==> src/rtl/if_id_register.sv <==
// if_id_register: IF/ID pipeline boundary for a core with a synchronous
// instruction ROM. Because the ROM word arrives one advancing edge after its
// address, the PC+1 value is delayed through an alignment stage (pc_pipe) so
// that it meets its instruction in the output stage.
//
// Ports
//   clk             rising-edge clock
//   rst_n           asynchronous active-low reset
//   PC_sumado_in    PC+1 of the address currently on the ROM
//   Instruction_in  ROM output (mem[PC] latched at the last advancing edge)
//   ifid_write      advance enable (shared with PC_write / ROM enable)
//   flush           taken branch/jump, kills wrong-path instructions
//   PC_sumado_out   PC+1 of the instruction presented to ID
//   Instruction_out instruction presented to ID (NOP on bubbles)
//   valid_out       Instruction_out is a real instruction
//   stall_count     saturating count of stall edges
//   bubble_count    saturating count of edges loading a bubble
//
// State  | meaning
// EMPTY  | nothing in flight, output holds a bubble
// PRIMED | ROM word in flight, output still holds a bubble
// RUN    | output holds a valid instruction
// A stall simply freezes whichever state is current.
module if_id_register #(
  parameter int          WIDTH = 32,
  parameter logic [31:0] NOP   = 32'h0000_0000,
  parameter int          CNT_W = 16
) (
  input  logic             clk,
  input  logic             rst_n,
  input  logic [WIDTH-1:0] PC_sumado_in,
  input  logic [WIDTH-1:0] Instruction_in,
  input  logic             ifid_write,
  input  logic             flush,
  output logic [WIDTH-1:0] PC_sumado_out,
  output logic [WIDTH-1:0] Instruction_out,
  output logic             valid_out,
  output logic [CNT_W-1:0] stall_count,
  output logic [CNT_W-1:0] bubble_count
);

  typedef enum logic [1:0] {
    EMPTY  = 2'd0,
    PRIMED = 2'd1,
    RUN    = 2'd2
  } state_t;

  localparam logic [WIDTH-1:0] NOP_W = NOP[WIDTH-1:0];

  state_t           state, state_next;
  logic [WIDTH-1:0] pc_pipe;
  logic             inflight_valid;
  logic             advance;
  logic             stall;
  logic             bubble_inc;

  // Flush dominates ifid_write.
  assign advance = ifid_write & ~flush;
  assign stall   = ~ifid_write & ~flush;

  // A ROM word is in flight in every state except EMPTY.
  assign inflight_valid = (state != EMPTY);

  // Bubble loaded: every flush, or an advance with nothing in flight.
  assign bubble_inc = flush | (advance & ~inflight_valid);

  always_comb begin
    state_next = state;
    if (flush) begin
      state_next = EMPTY;
    end else if (advance) begin
      case (state)
        EMPTY:   state_next = PRIMED;
        PRIMED:  state_next = RUN;
        RUN:     state_next = RUN;
        default: state_next = EMPTY;
      endcase
    end
  end

  always_ff @(posedge clk or negedge rst_n) begin
    if (!rst_n) begin
      state           <= EMPTY;
      pc_pipe         <= '0;
      PC_sumado_out   <= '0;
      Instruction_out <= NOP_W;
      valid_out       <= 1'b0;
    end else begin
      state <= state_next;
      if (flush) begin
        // PC_sumado_out and pc_pipe keep their values; the next advance
        // overwrites pc_pipe with the branch target's PC+1.
        Instruction_out <= NOP_W;
        valid_out       <= 1'b0;
      end else if (advance) begin
        pc_pipe         <= PC_sumado_in;
        PC_sumado_out   <= pc_pipe;
        Instruction_out <= inflight_valid ? Instruction_in : NOP_W;
        valid_out       <= inflight_valid;
      end
    end
  end

  always_ff @(posedge clk or negedge rst_n) begin
    if (!rst_n) begin
      stall_count  <= '0;
      bubble_count <= '0;
    end else begin
      if (stall && (stall_count != {CNT_W{1'b1}}))
        stall_count <= stall_count + CNT_W'(1);
      if (bubble_inc && (bubble_count != {CNT_W{1'b1}}))
        bubble_count <= bubble_count + CNT_W'(1);
    end
  end

endmodule
==> config.mk <==
export PLATFORM = ihp-sg13g2
export DESIGN_NAME = if_id_register
export DESIGN_NICKNAME = d
export VERILOG_FILES = /design/src/rtl/if_id_register.sv
export SDC_FILE = /design/constraint.sdc
export NUM_CORES = 1
export LEC_CHECK = 0
export BUFFER_PORTS_ARGS = -buffer_cell sg13g2_buf_2
export CAP_MARGIN = 20
export CORE_ASPECT_RATIO = 2
export CORE_MARGIN = 22
export CORE_UTILIZATION = 52
export DETAILED_ROUTE_END_ITERATION = 10
export PLACE_DENSITY = 0.83
export SKIP_CTS_REPAIR_TIMING = 1
export SYNTH_ARGS = -nofsm -noshare
export SYNTH_HDL_FRONTEND = slang
export SYNTH_SLANG_ARGS = --single-unit
==> constraint.sdc <==
create_clock -name clk -period 1.4 [get_ports clk]
set_input_delay 0.28 -clock clk [delete_from_list [all_inputs] [get_ports clk]]
set_output_delay 0.28 -clock clk [all_outputs]
set_load 0.1 [all_outputs]
==> results.json <==
{
  "vias": 3988,
  "layout_common_cells": "buf_2 (170), dfrbpq_1 (125), mux2_1 (70)",
  "grt_pass1_vias": 4283,
  "max_cap_viol_count": 0,
  "cts_root_buf": "buf_8",
  "core_region_area_mm2": 0.0181,
  "detail-route-antenna-nets": 0,
  "pwr-share-clk_pct": 34.8,
  "final_layout_size_suffix_gt1_share_pct": 34.9,
  "clk_latency_ns": 0.36,
  "ff2ff_path_depth": 4,
  "power.density_mw_per_mm2": 1050,
  "clkSlewWorstSetupHoldPaths_ns": 0.03,
  "cts_tree": "done",
  "min_path_type": "in -> reg",
  "comb_power_share_pct": 20.3,
  "grt-ovfl-total": 0,
  "fin_crit_sh_pct": 91.0,
  "hold_depth": 3,
  "cts_made_buffers": 49,
  "hold_violations": 0,
  "path_max_fanout": 5,
  "dr.first_iter.drc_count": 157,
  "avgRoutedWirePerCell_um": 31.4,
  "clock-sinks": 131,
  "rsz0062_at_grt": "false",
  "ys_seq_area_share_pct": 66.6,
  "min_to": "Instruction_out[8]$_DFFE_PN0P_",
  "cts_buffer_depth": 3,
  "p_int_mw": 9.92,
  "synth_warnings": 1,
  "cp.required_ns": 1.64,
  "crit_type": "reg -> reg",
  "fillCellCount": 754,
  "io_pins": 165,
  "synthCells": 408,
  "dieHeight_um": 237,
  "cp.arrival_ns": 1.51,
  "p_sw_share_pct": 27.4,
  "finalWirelength_um": 20900,
  "rr_startpoint": "stall_count[5]$_DFFE_PN0P_",
  "reg2reg_to": "stall_count[13]$_DFFE_PN0P_",
  "start_util_pct": 53.1,
  "maxSlewViolCount": 0,
  "rows": 50,
  "fmax_ghz": 0.785,
  "synthFlopType": "dfrbpq_1",
  "tns_ns": 0,
  "grt_pass1_wl_um": 31900,
  "synth_fp_nets": 476,
  "violations": "max-fanout violations",
  "dieWidth_um": 140,
  "worstMarginPinSlew_ns": 0.287,
  "outcome": "finished with violations",
  "synth_area_mm2": 0.00964,
  "viasPerCell": 5.98,
  "ir_worst_vdd_mv": 16.9,
  "final_util_pct": 71.7,
  "dr.pass1.iters": 4,
  "ys_ff_latch": 131,
  "globalplace.congestion": 0.565,
  "p_switching_mw": 3.74,
  "dp_hpwl_um": 16200,
  "antenna_found_initial": 0,
  "setup_violations": 0,
  "portBuffers": 164,
  "die-area_mm2": 0.0332,
  "fin_crit_ns": 1.27,
  "end_kind": "flip-flop",
  "start_kind": "flip-flop",
  "hold_start": "Instruction_in[8]",
  "p_seq_share_pct": 45.0,
  "skew_ns": 0.00578,
  "ys_types": 28,
  "syn2layout_area_growth_pct": 35.0,
  "nets": 730,
  "maxSlewHeadroom_pct": 88.6,
  "gr-usage-all-layers_pct": 8.83,
  "post-route-drc-count": 0,
  "syn_avg_cell_area_um2": 23.6,
  "r2r_slack_ns": 0.13,
  "well_tap_count": 0,
  "drv_fanout": 1,
  "layout_commonest_cell": "buf_2",
  "grt_max_degree": 17,
  "p_leak_nw": 437,
  "insertedDiodeCount": 0,
  "h-tree-depth": 5
}
registers in the layout, indices dropped and copies added, names as in the netlist:
signal / cells
bubble_count: 16
stall_count: 16
Instruction_out: 32
PC_sumado_out: 32
pc_pipe: 32
state: 2
valid_out: 1
per-stage QoR:
step / instances / setup WS (ns) / power, mW / hold WS (ns) / area [µm²]
2_1_floorplan: 408 / 0.000925 / 8.22 / 0.299 / 9650
3_3_place_gp: 609 / 0.156 / 8.87 / 0.277 / 11500
3_5_place_dp: 611 / 0.132 / 8.95 / 0.281 / 11500
4_1_cts: 667 / 0.149 / 13.7 / 0.0701 / 13000
5_1_grt: 667 / 0.0536 / 14.1 / 0.0729 / 13000
6_report: 667 / 0.126 / 13.7 / 0.0969 / 13000
power by group through the flow:
stage	clock network (mW)	registers, mW	logic [mW]
6_report	4.75	6.14	2.77
5_1_grt	4.98	6.21	2.88
2_1_floorplan	0	7.70	0.522
4_1_cts	4.79	6.15	2.79
3_3_place_gp	0	6.14	2.73
3_5_place_dp	0	6.17	2.78
per-layer routing:
layer | vias to the layer above | GRT usage, % | routed length (µm)
Metal5 | - | 0 | 2
Metal4 | 2 | 0.0993 | 427
Metal3 | 65 | 12.1 | 8250
Metal1 | 2059 | - | -
Metal2 | 1862 | 24.8 | 12200
critical path, cell delays in order (launching register included):
cell and delay (ns):
dfrbpq_1 0.21, nand4_1 0.25, or4_1 0.30, nor4_1 0.24, xor2_1 0.15
cells by family after synthesis:
group	after synthesis	share of synthesized area (%)
DFF	131	66.6
and+or+nand+nor	77	8.17
muxes	70	13.2
buffers and inverters	61	4.10
AOI/OAI and AO/OA	57	6.18
xor gates and xnor gates	12	1.81
worst max-delay path by stage:
stage | startpoint | end | cells after the start
after CTS | stall_count[5]$_DFFE_PN0P_ | stall_count[14]$_DFFE_PN0P_ | 4
after global routing | stall_count[5]$_DFFE_PN0P_ | stall_count[14]$_DFFE_PN0P_ | 4
final | stall_count[5]$_DFFE_PN0P_ | stall_count[13]$_DFFE_PN0P_ | 4
after floorplan | stall_count[5]$_DFFE_PN0P_ | stall_count[14]$_DFFE_PN0P_ | 4
after global placement | stall_count[5]$_DFFE_PN0P_ | stall_count[14]$_DFFE_PN0P_ | 4
after detailed placement | ifid_write | Instruction_out[21]$_DFFE_PN0P_ | 7
cell type report:
cell class	count	area [µm²]	share of cell area (%)
Multi-Input combinational cell	216	2830	21.7
Sequential cell	131	6430	49.4
Clock buffer	53	1530	11.8
Clock inverter	3	16.3	0.125
Inverter	40	218	1.67
Timing Repair Buffer	224	1990	15.3
synthesized netlist by cell type, types with 2 or more instances:
cell,number,area [µm²]
dfrbpq_1,131,6420
mux2_1,70,1270
inv_1,40,218
a22oi_1,32,347
a21oi_1,17,154
buf_2,14,127
and2_1,10,90.7
nand2_1,9,65.3
nand3_1,9,81.6
xor2_1,9,131
nand4_1,8,87.1
buf_1,7,50.8
nor2_1,7,50.8
a21o_1,6,76.2
and4_1,6,87.1
and3_1,4,50.8
nand2b_1,4,36.3
nor3_1,4,36.3
nor4_1,4,43.5
nor2b_1,3,27.2
xnor2_1,3,43.5
nor4_2,2,43.5
o21ai_1,2,18.1
or2_1,2,18.1
or4_1,2,29.0
Note: power is estimated with default switching activity, not from simulation.
